--- src/rtl/approx_mul_pkg.sv ---
// rtl/approx_mul_pkg.sv - shared widths, defaults and FSM states for the product accumulator
package approx_mul_pkg;

  localparam int PROD_W      = 16;
  localparam int ACC_W_DEF   = 20;
  localparam int MAX_LEN_DEF = 32;

  typedef enum logic [1:0] {
    IDLE  = 2'd0,
    ACCUM = 2'd1,
    HOLD  = 2'd2
  } acc_state_e;

endpackage

--- src/rtl/sat_add_u.sv ---
// rtl/sat_add_u.sv - unsigned saturating adder, A_W + B_W -> A_W with saturation flag
module sat_add_u #(
  parameter int A_W = 20,
  parameter int B_W = 16
) (
  input  logic [A_W-1:0] a,
  input  logic [B_W-1:0] b,
  output logic [A_W-1:0] sum,
  output logic           sat
);

  logic [A_W:0] sum_full;

  // One extra carry bit exposes overflow; clamp to all-ones when it is set
  always_comb begin
    sum_full = {1'b0, a} + {{(A_W - B_W + 1){1'b0}}, b};
    sat      = sum_full[A_W];
    sum      = sat ? {A_W{1'b1}} : sum_full[A_W-1:0];
  end

endmodule

--- src/rtl/approx_prod_accumulator.sv ---
// rtl/approx_prod_accumulator.sv - streaming saturating sum of multiplier products per vector
module approx_prod_accumulator
  import approx_mul_pkg::*;
#(
  parameter int ACC_W   = ACC_W_DEF,
  parameter int MAX_LEN = MAX_LEN_DEF
) (
  input  logic                             clk,
  input  logic                             rst_n,
  input  logic                             sync_clr,
  input  logic                             in_valid,
  output logic                             in_ready,
  input  logic [PROD_W-1:0]                in_prod,
  input  logic                             in_last,
  output logic                             out_valid,
  input  logic                             out_ready,
  output logic [ACC_W-1:0]                 out_sum,
  output logic [$clog2(MAX_LEN+1)-1:0]     out_cnt,
  output logic                             out_ovf
);

  localparam int CNT_W = $clog2(MAX_LEN + 1);

  acc_state_e       state_q, state_d;
  logic [ACC_W-1:0] acc_q, acc_d;
  logic [CNT_W-1:0] cnt_q, cnt_d;
  logic             ovf_q, ovf_d;
  logic             out_valid_q, out_valid_d;
  logic [ACC_W-1:0] out_sum_q, out_sum_d;
  logic [CNT_W-1:0] out_cnt_q, out_cnt_d;
  logic             out_ovf_q, out_ovf_d;

  logic [ACC_W-1:0] sum_next;
  logic             sat_now;
  logic [CNT_W-1:0] cnt_inc;
  logic             beat;
  logic             terminal;

  sat_add_u #(
    .A_W (ACC_W),
    .B_W (PROD_W)
  ) u_sat_add (
    .a   (acc_q),
    .b   (in_prod),
    .sum (sum_next),
    .sat (sat_now)
  );

  // A drain and a new beat can share a cycle, so readiness looks through out_ready
  always_comb begin
    in_ready = !out_valid_q || out_ready;
    beat     = in_valid && in_ready;
    cnt_inc  = cnt_q + 1'b1;
    terminal = in_last || (cnt_inc == CNT_W'(MAX_LEN));
  end

  // Next-state, accumulator and result-register update; sync_clr overrides everything
  always_comb begin
    state_d     = state_q;
    acc_d       = acc_q;
    cnt_d       = cnt_q;
    ovf_d       = ovf_q;
    out_valid_d = out_valid_q;
    out_sum_d   = out_sum_q;
    out_cnt_d   = out_cnt_q;
    out_ovf_d   = out_ovf_q;

    if (state_q == HOLD && out_ready) begin
      out_valid_d = 1'b0;
      state_d     = IDLE;
    end

    // acc/cnt are already zero after a terminal beat, so a beat during a drain
    // naturally starts a fresh vector from in_prod
    if (beat) begin
      if (terminal) begin
        out_sum_d   = sum_next;
        out_cnt_d   = cnt_inc;
        out_ovf_d   = ovf_q || sat_now;
        out_valid_d = 1'b1;
        acc_d       = '0;
        cnt_d       = '0;
        ovf_d       = 1'b0;
        state_d     = HOLD;
      end else begin
        acc_d   = sum_next;
        cnt_d   = cnt_inc;
        ovf_d   = ovf_q || sat_now;
        state_d = ACCUM;
      end
    end

    if (sync_clr) begin
      acc_d       = '0;
      cnt_d       = '0;
      ovf_d       = 1'b0;
      out_valid_d = 1'b0;
      state_d     = IDLE;
    end
  end

  // State and datapath registers with asynchronous reset
  always_ff @(posedge clk or negedge rst_n) begin
    if (!rst_n) begin
      state_q     <= IDLE;
      acc_q       <= '0;
      cnt_q       <= '0;
      ovf_q       <= 1'b0;
      out_valid_q <= 1'b0;
      out_sum_q   <= '0;
      out_cnt_q   <= '0;
      out_ovf_q   <= 1'b0;
    end else begin
      state_q     <= state_d;
      acc_q       <= acc_d;
      cnt_q       <= cnt_d;
      ovf_q       <= ovf_d;
      out_valid_q <= out_valid_d;
      out_sum_q   <= out_sum_d;
      out_cnt_q   <= out_cnt_d;
      out_ovf_q   <= out_ovf_d;
    end
  end

  assign out_valid = out_valid_q;
  assign out_sum   = out_sum_q;
  assign out_cnt   = out_cnt_q;
  assign out_ovf   = out_ovf_q;

endmodule

--- config.mk ---
export PLATFORM = ihp-sg13g2
export DESIGN_NAME = approx_prod_accumulator
export DESIGN_NICKNAME = d
export VERILOG_FILES = /design/src/rtl/approx_mul_pkg.sv /design/src/rtl/sat_add_u.sv /design/src/rtl/approx_prod_accumulator.sv
export SDC_FILE = /design/constraint.sdc
export NUM_CORES = 1
export LEC_CHECK = 0
export BUFFER_PORTS_ARGS = -buffer_cell sg13g2_buf_4
export CAP_MARGIN = 30
export CORE_ASPECT_RATIO = 0.6
export CORE_MARGIN = 25
export CORE_UTILIZATION = 60
export CTS_BUF_LIST = sg13g2_buf_4
export CTS_CLUSTER_DIAMETER = 50
export DETAILED_ROUTE_END_ITERATION = 8
export PLACE_DENSITY = 0.84
export SLEW_MARGIN = 20
export SYNTH_ARGS = -nofsm -noshare
export SYNTH_HDL_FRONTEND = slang
export SYNTH_SLANG_ARGS = --single-unit
--- constraint.sdc ---
create_clock -name clk -period 3.1 [get_ports clk]
set_input_delay 0.465 -clock clk [delete_from_list [all_inputs] [get_ports clk]]
set_output_delay 0.465 -clock clk [all_outputs]
set_load 0.01 [all_outputs]
==> flow_metrics.tcl, run 1 <==
set metrics [dict create \
    routed_wirelength_um 13000 \
    slew_headroom_pct 84.45 \
    leakagePower_nw 216.0 \
    clock-sinks 57 \
    setup_viol_count_final 0 \
    yosys.area.top_type_share_pct 43.00 \
    cpPeakStageDelay_ns 0.36 \
    synth.net_count 475 \
    grt_max_degree 17 \
    synthTopCellsByArea "dfrbpq_1 (43%), o21ai_1 (9.1%), a21oi_1 (7.4%)" \
    synthCells 453 \
    p_per_area_nw_per_um2 235.7 \
    intPower_mw 1.387 \
    dr.pass1.iters 4 \
    nets 537 \
    n_antenna_cell 0 \
    required_ns 3.25 \
    synth_top_area_cell "dfrbpq_1" \
    finalWeightedCongestion 0.4972 \
    cts_buffers 17 \
    grt_pass1_vias 3331 \
    cp-startpoint "in_prod[0]" \
    area_growth_pct 13.55 \
    place_inst 496 \
    ys_seq_elements 57 \
    die_area_um2 24070 \
    p_clk_share_pct 22.5 \
    cts_tree "built" \
    status "complete, but fails checks" \
    syn-cell-area_um2 6494 \
    layout_setup_ws_ns 0.7035 \
    cp-start-kind "primary input" \
    drv_slew 0 \
    period_minus_slack_ns 2.397 \
    path_clk_slew_ns 0.04 \
    critPathSlowestCell "nor4_2" \
    end_kind "flop" \
    placed_area_um2 7089 \
    cp.arrival_ns 2.55 \
    dp_hpwl_um 10120 \
    tightest_slew_ns 0.3899 \
    rows 20 \
    antenna_found_initial 0 \
    final_antenna_net_count 0 \
    vias 3326 \
    die_x_um 184.3 \
    critPathMaxFanout 7 \
    crit_chain "buf_4, and2_1, a221oi_1, or4_1, a21o_1, a221oi_1, a221oi_1, nor4_2, buf_1, buf_1, nor3_1, o21ai_1" \
    p_switching_mw 0.3509 \
    hold_class "reg -> reg" \
    ys_seq_area_share_pct 43.00 \
    yosysMostFrequentCell "o21ai_1" \
    grt_usage_pct 7.347 \
    worst-setup-path-type "in -> reg" \
    ys.flop_type "dfrbpq_1" \
    seqPwrFrac_pct 62.9 \
    ys_types 32 \
    reg2reg_slack_ns 0.72 \
    finClkSkew_ns 0.007809 \
    overflow 0 \
    rr_startpoint "acc_q[0]" \
    coreArea_um2 10090 \
    ctsLongestPathBuffers 2 \
    cap_violations 0 \
    ys_warn_count 1 \
    postLayoutCellArea_um2 7374 \
    drv_fanout 1 \
    num_tap_cells 0 \
    cts_resized 0 \
    grt_pass1_wl_um 20640 \
    dieHeight_um 130.6 \
    period_share_pct 77.31 \
    peakVddDrop_uv 2085 \
    worstHoldStart "out_cnt[0]" \
    violations "max-fanout violations" \
    postCtsSetupRepairBufs 0 \
    fin_tns_setup_ns 0 \
    hold_viol 0 \
    cts_max_level 4 \
    combPwrFrac_pct 14.6 \
    start_util_pct 64.37 \
    rsz0062_at_grt "false" \
    via_per_inst 6.396 \
    clkLatencyLatePin_ns 0.28 \
    instances_no_fill 520 \
    drive_gt1_share_pct 14.42 \
    ioPinCount 51 \
    post_drt_wl_per_cell_um 24.99 \
    clockRootBuffer "buf_4" \
    ctsHoldBuffers 0 \
    switching_share_pct 20.19 \
    route.detailed.drc 0 \
    ys_top_cells_by_count "o21ai_1 (65), dfrbpq_1 (57), a21oi_1 (53), inv_1 (45), nor2_1 (32)" \
    dp_slack_ns 0.4526 \
    port_buffers 50 \
    avgSynthCellArea_um2 14.33 \
    timing.fmax_mhz 417.3 \
    cp_common_cell "a221oi_1" \
    drt_iter0_drc 269 \
]
## power groups by stage
stage / clock [mW] / sequential (mW) / combinational [mW]
floorplan: 0 / 1.10 / 0.132
global placement: 0 / 1.10 / 0.246
detailed placement: 0 / 1.10 / 0.254
CTS: 0.396 / 1.09 / 0.256
global route: 0.433 / 1.10 / 0.280
finish: 0.391 / 1.09 / 0.254
## metal layers
layer	vias up	global-route usage, %	wire length (um)	part of all wire (%)
Metal1	1694	-	-	-
Metal2	1534	16.29	6132	47
Metal3	98	13.34	6423	49
Metal4	0	0	440	3.4
Metal5	-	0	0	0
## area by class of cell
cell class	instances	area, um^2
Multi-Input combinational cell	313	3099
Inverter	45	244.9
Clock buffer	17	246.8
Clock inverter	7	38.10
Timing Repair Buffer	81	952.6
Sequential cell	57	2792
Fill cell	458	2714
## per-stage QoR
| step | hold slack (ns) | power [mW] | util (%) |
|---|---|---|---|
| 6_report | 0.2870 | 1.738 | 73.09 |
| 5_1_grt | 0.2950 | 1.811 | 73.09 |
| 4_1_cts | 0.2846 | 1.745 | 73.09 |
| 3_5_place_dp | 0.2751 | 1.358 | 70.27 |
| 3_3_place_gp | 0.2693 | 1.347 | 70.27 |
| 2_1_floorplan | 0.2601 | 1.232 | - |
## registers in the layout, indices dropped and copies added (netlist names)
name,count
state_q,2
out_valid,1
acc_q,20
out_sum,20
out_cnt,6
cnt_q,6
ovf_q,1
out_ovf,1
## final timing paths
check,to,cells after the start
max,out_sum[3],12
min,out_cnt[0],2
max reg2reg,out_sum[3],11
min reg2reg,out_cnt[0],2
max in group asynchronous,cnt_q[0],3
min in group asynchronous,acc_q[11],1
## cells in the final DEF, fill, tap and decap left out, drive strengths merged
master and n:
buf 98, o21ai 65, a21oi 58, dfrbpq 57, inv 52, nor2 33
nand2 29, xnor2 26, nor3 23, and2 9, a22oi 8, xor2 8
nand3 7, or2 6, a221oi 6, a21o 6, nand2b 5, nor4 5
nor2b 4, or4 3, nand3b 3, nand4 3, and3 2, mux2 2
or3 1, and4 1
## worst max-delay path, delay by kind of cell
| family | cells | cell delay, ns |
|---|---|---|
| AO/OA/AOI/OAI | 5 | 0.75 |
| buffers and inverters | 3 | 0.47 |
| AND/OR/NAND/NOR | 4 | 0.85 |
## logic make-up after synthesis
logic type	after synthesis	synth area share, %
AOI/OAI and AO/OA	143	21.45
and+or+nand+nor	134	18.11
buffers and inverters	83	9.277
DFF	57	43.00
xor gates and xnor gates	34	7.600
muxes	2	0.5588
No activity file was read; power rests on OpenSTA's default activity.
==> run 2: changes to the inputs <==
clock period = 2.5 ns   (was 3.1 ns; I/O delays follow)
==> run 2 against run 1 <==
Compared with the run above:
- the run still ends with max-fanout violations unresolved
- first-iteration DRC count decreased by 8.2%
- clock-buffer cell count unchanged
- critical endpoint is now out_sum[6]
- sequential cell count unchanged
- global-route usage decreased by 0.18 points
- clock power increased by 26%
- routed wire length decreased by 3.3%
- hold slack got worse by 0.036 ns
- sequential share of layout area decreased by 0.13 points
==> flow_metrics.tcl, run 2 (same netlist as run 1, synthesis figures left out) <==
set metrics [dict create \
    drive_gt1_share_pct 14.72 \
    clockRootBuffer "buf_4" \
    critPathSlowestCell "nor4_2" \
    dp_hpwl_um 9984 \
    final_antenna_net_count 0 \
    start_util_pct 64.37 \
    worst-setup-path-type "reg -> reg" \
    cts_max_level 4 \
    antenna_found_initial 0 \
    holdPathEnd "out_valid" \
    num_tap_cells 0 \
    cp.arrival_ns 2.33 \
    reg2reg_to "out_sum[6]" \
    rsz0062_at_grt "false" \
    cp_common_cell "a221oi_1" \
    drt_iter0_drc 247 \
    crit_chain "and2_1, a221oi_1, or4_1, a21o_1, a221oi_1, a221oi_1, nor4_2, buf_1, nor3_1, a21oi_1" \
    drv_fanout 1 \
    end_kind "flop" \
    cap_violations 0 \
    slew_headroom_pct 85.21 \
    n_antenna_cell 0 \
    grt_usage_pct 7.168 \
    cts_tree "built" \
    dr.pass1.iters 4 \
    ctsLongestPathBuffers 2 \
    clkLatencyLatePin_ns 0.28 \
    overflow 0 \
    period_share_pct 87.03 \
    dieHeight_um 130.6 \
    finalWeightedCongestion 0.4980 \
    grt_pass1_wl_um 20040 \
    tightest_slew_ns 0.3710 \
    violations "max-fanout violations" \
    routed_wirelength_um 12570 \
    cp-start-kind "flop" \
    via_per_inst 6.270 \
    hold_class "in -> reg" \
    setup_viol_count_final 0 \
    grt_pass1_vias 3196 \
    postCtsSetupRepairBufs 0 \
    layout_commonest_cell "buf_4" \
    status "complete, but fails checks" \
    grt_max_degree 17 \
    rr_startpoint "acc_q[0]" \
    p_per_area_nw_per_um2 292.2 \
    peakVddDrop_uv 1857 \
    hold_ws_ns 0.2512 \
    hold_viol 0 \
    rows 20 \
    worstHoldStart "sync_clr" \
    post_drt_wl_per_cell_um 24.04 \
    area_growth_pct 13.94 \
    die_x_um 184.3 \
    leakagePower_nw 214.5 \
    nets 540 \
    route.detailed.drc 0 \
    cts_resized 0 \
    path_clk_slew_ns 0.04 \
    timing.fmax_mhz 459.6 \
    clock-sinks 57 \
    whs_path_depth 2 \
    reg2reg_slack_ns 0.32 \
    period_minus_slack_ns 2.176 \
    vias 3279 \
    ioPinCount 51 \
    mostFrequentLayoutCells "buf_4 (67), o21ai_1 (65), dfrbpq_1 (57)" \
    critPathMaxFanout 8 \
    required_ns 2.65 \
    cpPeakStageDelay_ns 0.33 \
    r2r_cells 10 \
    ctsHoldBuffers 0 \
    die_area_um2 24070 \
    coreArea_um2 10090 \
    finClkSkew_ns 0.01018 \
    port_buffers 50 \
    cts_buffers 17 \
    fin_tns_setup_ns 0 \
    drv_slew 0 \
]
## run 2: cell types whose count changed in the layout (fill, tap and decap cells not counted)
cell   change
buf_2      +2
buf_1      +1
## run 2: how the worst max path moves through the flow
stage / from / end / slack (ns) / cells past startpoint
finish: acc_q[0] / out_sum[6] / 0.32 / 10
detailed placement: in_prod[0] / out_sum[6] / 0.15 / 11
global route: acc_q[0] / out_sum[6] / 0.11 / 10
global placement: in_prod[0] / ovf_q / 0.26 / 11
CTS: acc_q[0] / out_sum[2] / 0.37 / 10
floorplan: in_prod[0] / acc_q[15] / 0.47 / 12
## run 2: cell type report
type	count	area [um^2]
clock buffers	17	246.8
clock inverters	7	38.10
fillers	454	2689
inverters	45	244.9
multi-input cells	313	3099
flip-flops and latches	57	2792
repair buffers	84	978.0
## run 2: power by group
group          total [mW]  switching [mW]  internal, mW
sequential           1.35          0.0376          1.32
clock               0.494           0.239         0.255
combinational       0.313           0.165         0.148
total                2.16           0.441          1.72
## run 2: critical path: cells and delay by family, from the launching register on
family | cells | cell delay [ns]
flops | 1 | 0.23
simple gates | 4 | 0.83
buf+inv | 1 | 0.25
compound gates | 5 | 0.75
## run 2: per-stage QoR
stage | setup slack (ns) | utilization, % | cells | area, um^2 | power [mW]
after floorplan | 0.4704 | - | 453 | 6494 | 1.528
after global placement | 0.2553 | 70.52 | 499 | 7114 | 1.670
after detailed placement | 0.1542 | 70.52 | 499 | 7114 | 1.683
after CTS | 0.3686 | 73.35 | 523 | 7399 | 2.171
after global routing | 0.1113 | 73.35 | 523 | 7399 | 2.247
final | 0.3243 | 73.35 | 523 | 7399 | 2.162
## run 2: layer usage
layer	part of all wire [%]	routed length (um)	track usage [%]	vias to the layer above
Metal5	0	0	0	-
Metal4	3.9	487	0	0
Metal3	47	5915	11.94	97
Metal2	49	6169	17.26	1471
Metal1	-	-	-	1711
==> run 3: changes to the inputs <==
ABC_AREA = 1   (was unset)
CORE_UTILIZATION = 58   (was 60)
PLACE_DENSITY = 0.83   (was 0.84)
==> run 3 against run 2 <==
Compared with the run above:
- the run still ends with max-fanout violations unresolved
- critical path depth is 13 higher
- via count is 20% lower
- non-clock buffer count is 11 lower
- first-iteration DRC count is 34% lower
- hold slack worse by 0.0059 ns
- sequential power hardly changed
- register-to-register slack better by 0.09 ns
- design area is 10% lower
- synthesized cell count is 15% lower
- utilization is 0.44 points higher
- cell count is 9.4% lower
- maximum frequency is 4.2% higher
- critical endpoint is now acc_q[14]
- largest cell class is now flip-flops and latches
- highest routed layer is now Metal5
==> flow_metrics.tcl, run 3 <==
set metrics [dict create \
    die_area_um2 22130 \
    cp_common_cell "nand2_2" \
    grt_max_degree 17 \
    yosysMostFrequentCell "nand2_1" \
    slew_headroom_pct 87.49 \
    port_buffers 50 \
    ys_warn_count 1 \
    finClkSkew_ns 0.004912 \
    drt_iter0_drc 162 \
    ys.flop_type "dfrbpq_1" \
    hold_ws_ns 0.2452 \
    intPower_mw 1.724 \
    tightest_slew_ns 0.3137 \
    nets 491 \
    cp-endpoint "acc_q[14]" \
    seqPwrFrac_pct 63.9 \
    cts_buffers 17 \
    cp-start-kind "flop" \
    coreArea_um2 8998 \
    vias 2628 \
    synthCells 386 \
    ctsLongestPathBuffers 2 \
    p_total_mw 2.128 \
    routed_wirelength_um 10670 \
    ys_seq_elements 57 \
    dieHeight_um 125.7 \
    synth-compound-area-share_pct 10.00 \
    antenna_found_initial 0 \
    peakVddDrop_uv 10660 \
    synth_comb_area_leader "simple AND/OR/NAND/NOR gates" \
    crit_chain "nand2_2, o21ai_1, nand2_1, nand3_1, nand3_1, nand2_2, nand2_2, nand2_2, nand3_1, nand2_2, nand2_2, nand2_2, nand2_2, nand2_2, nand2_2, nand2_2, nand2_2, a21oi_2, nand2_2, buf_1, nand2_1, nand2_1, o21ai_1" \
    clkLatencyLatePin_ns 0.28 \
    drive_gt1_share_pct 17.09 \
    rr_startpoint "acc_q[0]" \
    num_tap_cells 0 \
    synth_top_area_cell "dfrbpq_1" \
    rsz0062_at_grt "false" \
    p_per_area_nw_per_um2 320.5 \
    reg2reg_to "acc_q[14]" \
    synth-simple-area-share_pct 24.85 \
    cts_tree "built" \
    hold_class "in -> reg" \
    violations "max-fanout violations" \
    fillers 406 \
    worst-setup-path-type "reg -> reg" \
    placed_area_um2 6354 \
    route.detailed.drc 0 \
    dp_hpwl_um 8447 \
    seqCellArea_um2 2792 \
    cp.arrival_ns 2.22 \
    combPwrFrac_pct 13.4 \
    drv_slew 0 \
    hold_viol 0 \
    dp_slack_ns 0.2346 \
    cap_violations 0 \
    synth.net_count 408 \
    synthTopCellsByArea "dfrbpq_1 (50%), nand2_1 (14%), o21ai_1 (7.4%)" \
    status "complete, but fails checks" \
    syn-cell-area_um2 5534 \
    path_delay_family "simple AND/OR/NAND/NOR gates" \
    wirelength_metal2_um 5789 \
    die_x_um 176.1 \
    grt_usage_pct 6.805 \
    ctsHoldBuffers 0 \
    period_share_pct 83.49 \
    reg2reg_slack_ns 0.41 \
    cpPeakStageDelay_ns 0.20 \
    ys_seq_area_share_pct 50.46 \
    p_switching_mw 0.4040 \
    switching_share_pct 18.98 \
    ys_types 20 \
    worstSetupPathDepth 23 \
    leakagePower_nw 191.1 \
    fin_util_pct 73.79 \
    critPathSlowestCell "dfrbpq_1" \
    place_inst 450 \
    area_growth_pct 19.97 \
    period_minus_slack_ns 2.087 \
    synthMuxAreaShare_pct 1.639 \
    clock-sinks 57 \
    final_antenna_net_count 0 \
    dr.pass1.iters 4 \
    ioPinCount 51 \
    r2r_cells 23 \
    n_antenna_cell 0 \
    layout_commonest_cell "nand2_1" \
    clockRootBuffer "buf_4" \
    p_clk_share_pct 22.6 \
    setup_viol_count_final 0 \
    via_per_inst 5.544 \
    synth-xor-area-share_pct 6.033 \
    layout_setup_ws_ns 0.4128 \
    required_ns 2.63 \
    timing.fmax_mhz 479.1 \
    routed-wl-metal3_um 4653 \
    instances_no_fill 474 \
    whs_path_depth 2 \
    overflow 0 \
    post_drt_wl_per_cell_um 22.52 \
    grt_pass1_wl_um 17170 \
    end_kind "flop" \
    drv_fanout 1 \
    multi_input_area_um2 2353 \
    cts_max_level 4 \
    cp-startpoint "acc_q[0]" \
    ys_top_cells_by_count "nand2_1 (108), inv_1 (58), dfrbpq_1 (57), o21ai_1 (45), nand3_1 (19)" \
    mostFrequentLayoutCells "nand2_1 (108), buf_4 (67), inv_1 (65)" \
    routed-wl-metal4_um 195 \
    fin_tns_setup_ns 0 \
    avgSynthCellArea_um2 14.34 \
    yosys.area.top_type_share_pct 50.46 \
    postLayoutCellArea_um2 6639 \
    highest_layer "Metal5" \
    path_buf_inv 1 \
    finalWeightedCongestion 0.4922 \
    start_util_pct 61.50 \
    cts_resized 0 \
    rows 19 \
    path_clk_slew_ns 0.04 \
    grt_pass1_vias 2746 \
    critPathMaxFanout 6 \
    postCtsSetupRepairBufs 0 \
]
[run 3: cell types whose count changed in the layout (fill, tap and decap cells not counted), moves of 12 or more]
| cell | change |
|---|---|
| o21ai_1 | -20 |
| nand3_1 | +12 |
| inv_1 | +13 |
| nor3_1 | -23 |
| xnor2_1 | -16 |
| a21oi_1 | -40 |
| nor2_1 | -14 |
| nand2_1 | +79 |
| nand2_2 | +13 |
[run 3: cells by family (layout without fill, tap and decap cells)]
logic type      after synthesis  after routing
simple gates                174            174
buf+inv                      67            155
compound gates               60             60
flops                        57             57
xor+xnor                     23             23
mux                           5              5
[run 3: cell type report]
type / count / share of cell area (%)
clock inverters: 7 / 0.5739
clock buffers: 17 / 3.717
multi-input cells: 262 / 35.45
inverters: 58 / 4.755
repair buffers: 73 / 13.45
flip-flops and latches: 57 / 42.06
[run 3: routing by layer]
metal	track usage (%)	vias up
Metal5	0	-
Metal3	10.74	47
Metal2	17.23	1157
Metal4	0	4
Metal1	-	1420
[run 3: worst min-delay path by stage]
stage                      from     endpoint  slack (ns)
floorplan            state_q[1]   state_q[1]        0.27
global placement     state_q[1]   state_q[1]        0.29
detailed placement  out_sum[17]  out_sum[17]        0.29
CTS                    sync_clr    out_valid        0.23
global route           sync_clr    out_valid        0.22
finish                 sync_clr    out_valid        0.25
[run 3: power groups by stage]
stage | combinational (mW) | sequential [mW] | clock [mW]
4_1_cts | 0.291 | 1.36 | 0.487
6_report | 0.286 | 1.36 | 0.482
3_3_place_gp | 0.282 | 1.37 | 0
2_1_floorplan | 0.131 | 1.38 | 0
5_1_grt | 0.320 | 1.37 | 0.532
3_5_place_dp | 0.289 | 1.37 | 0
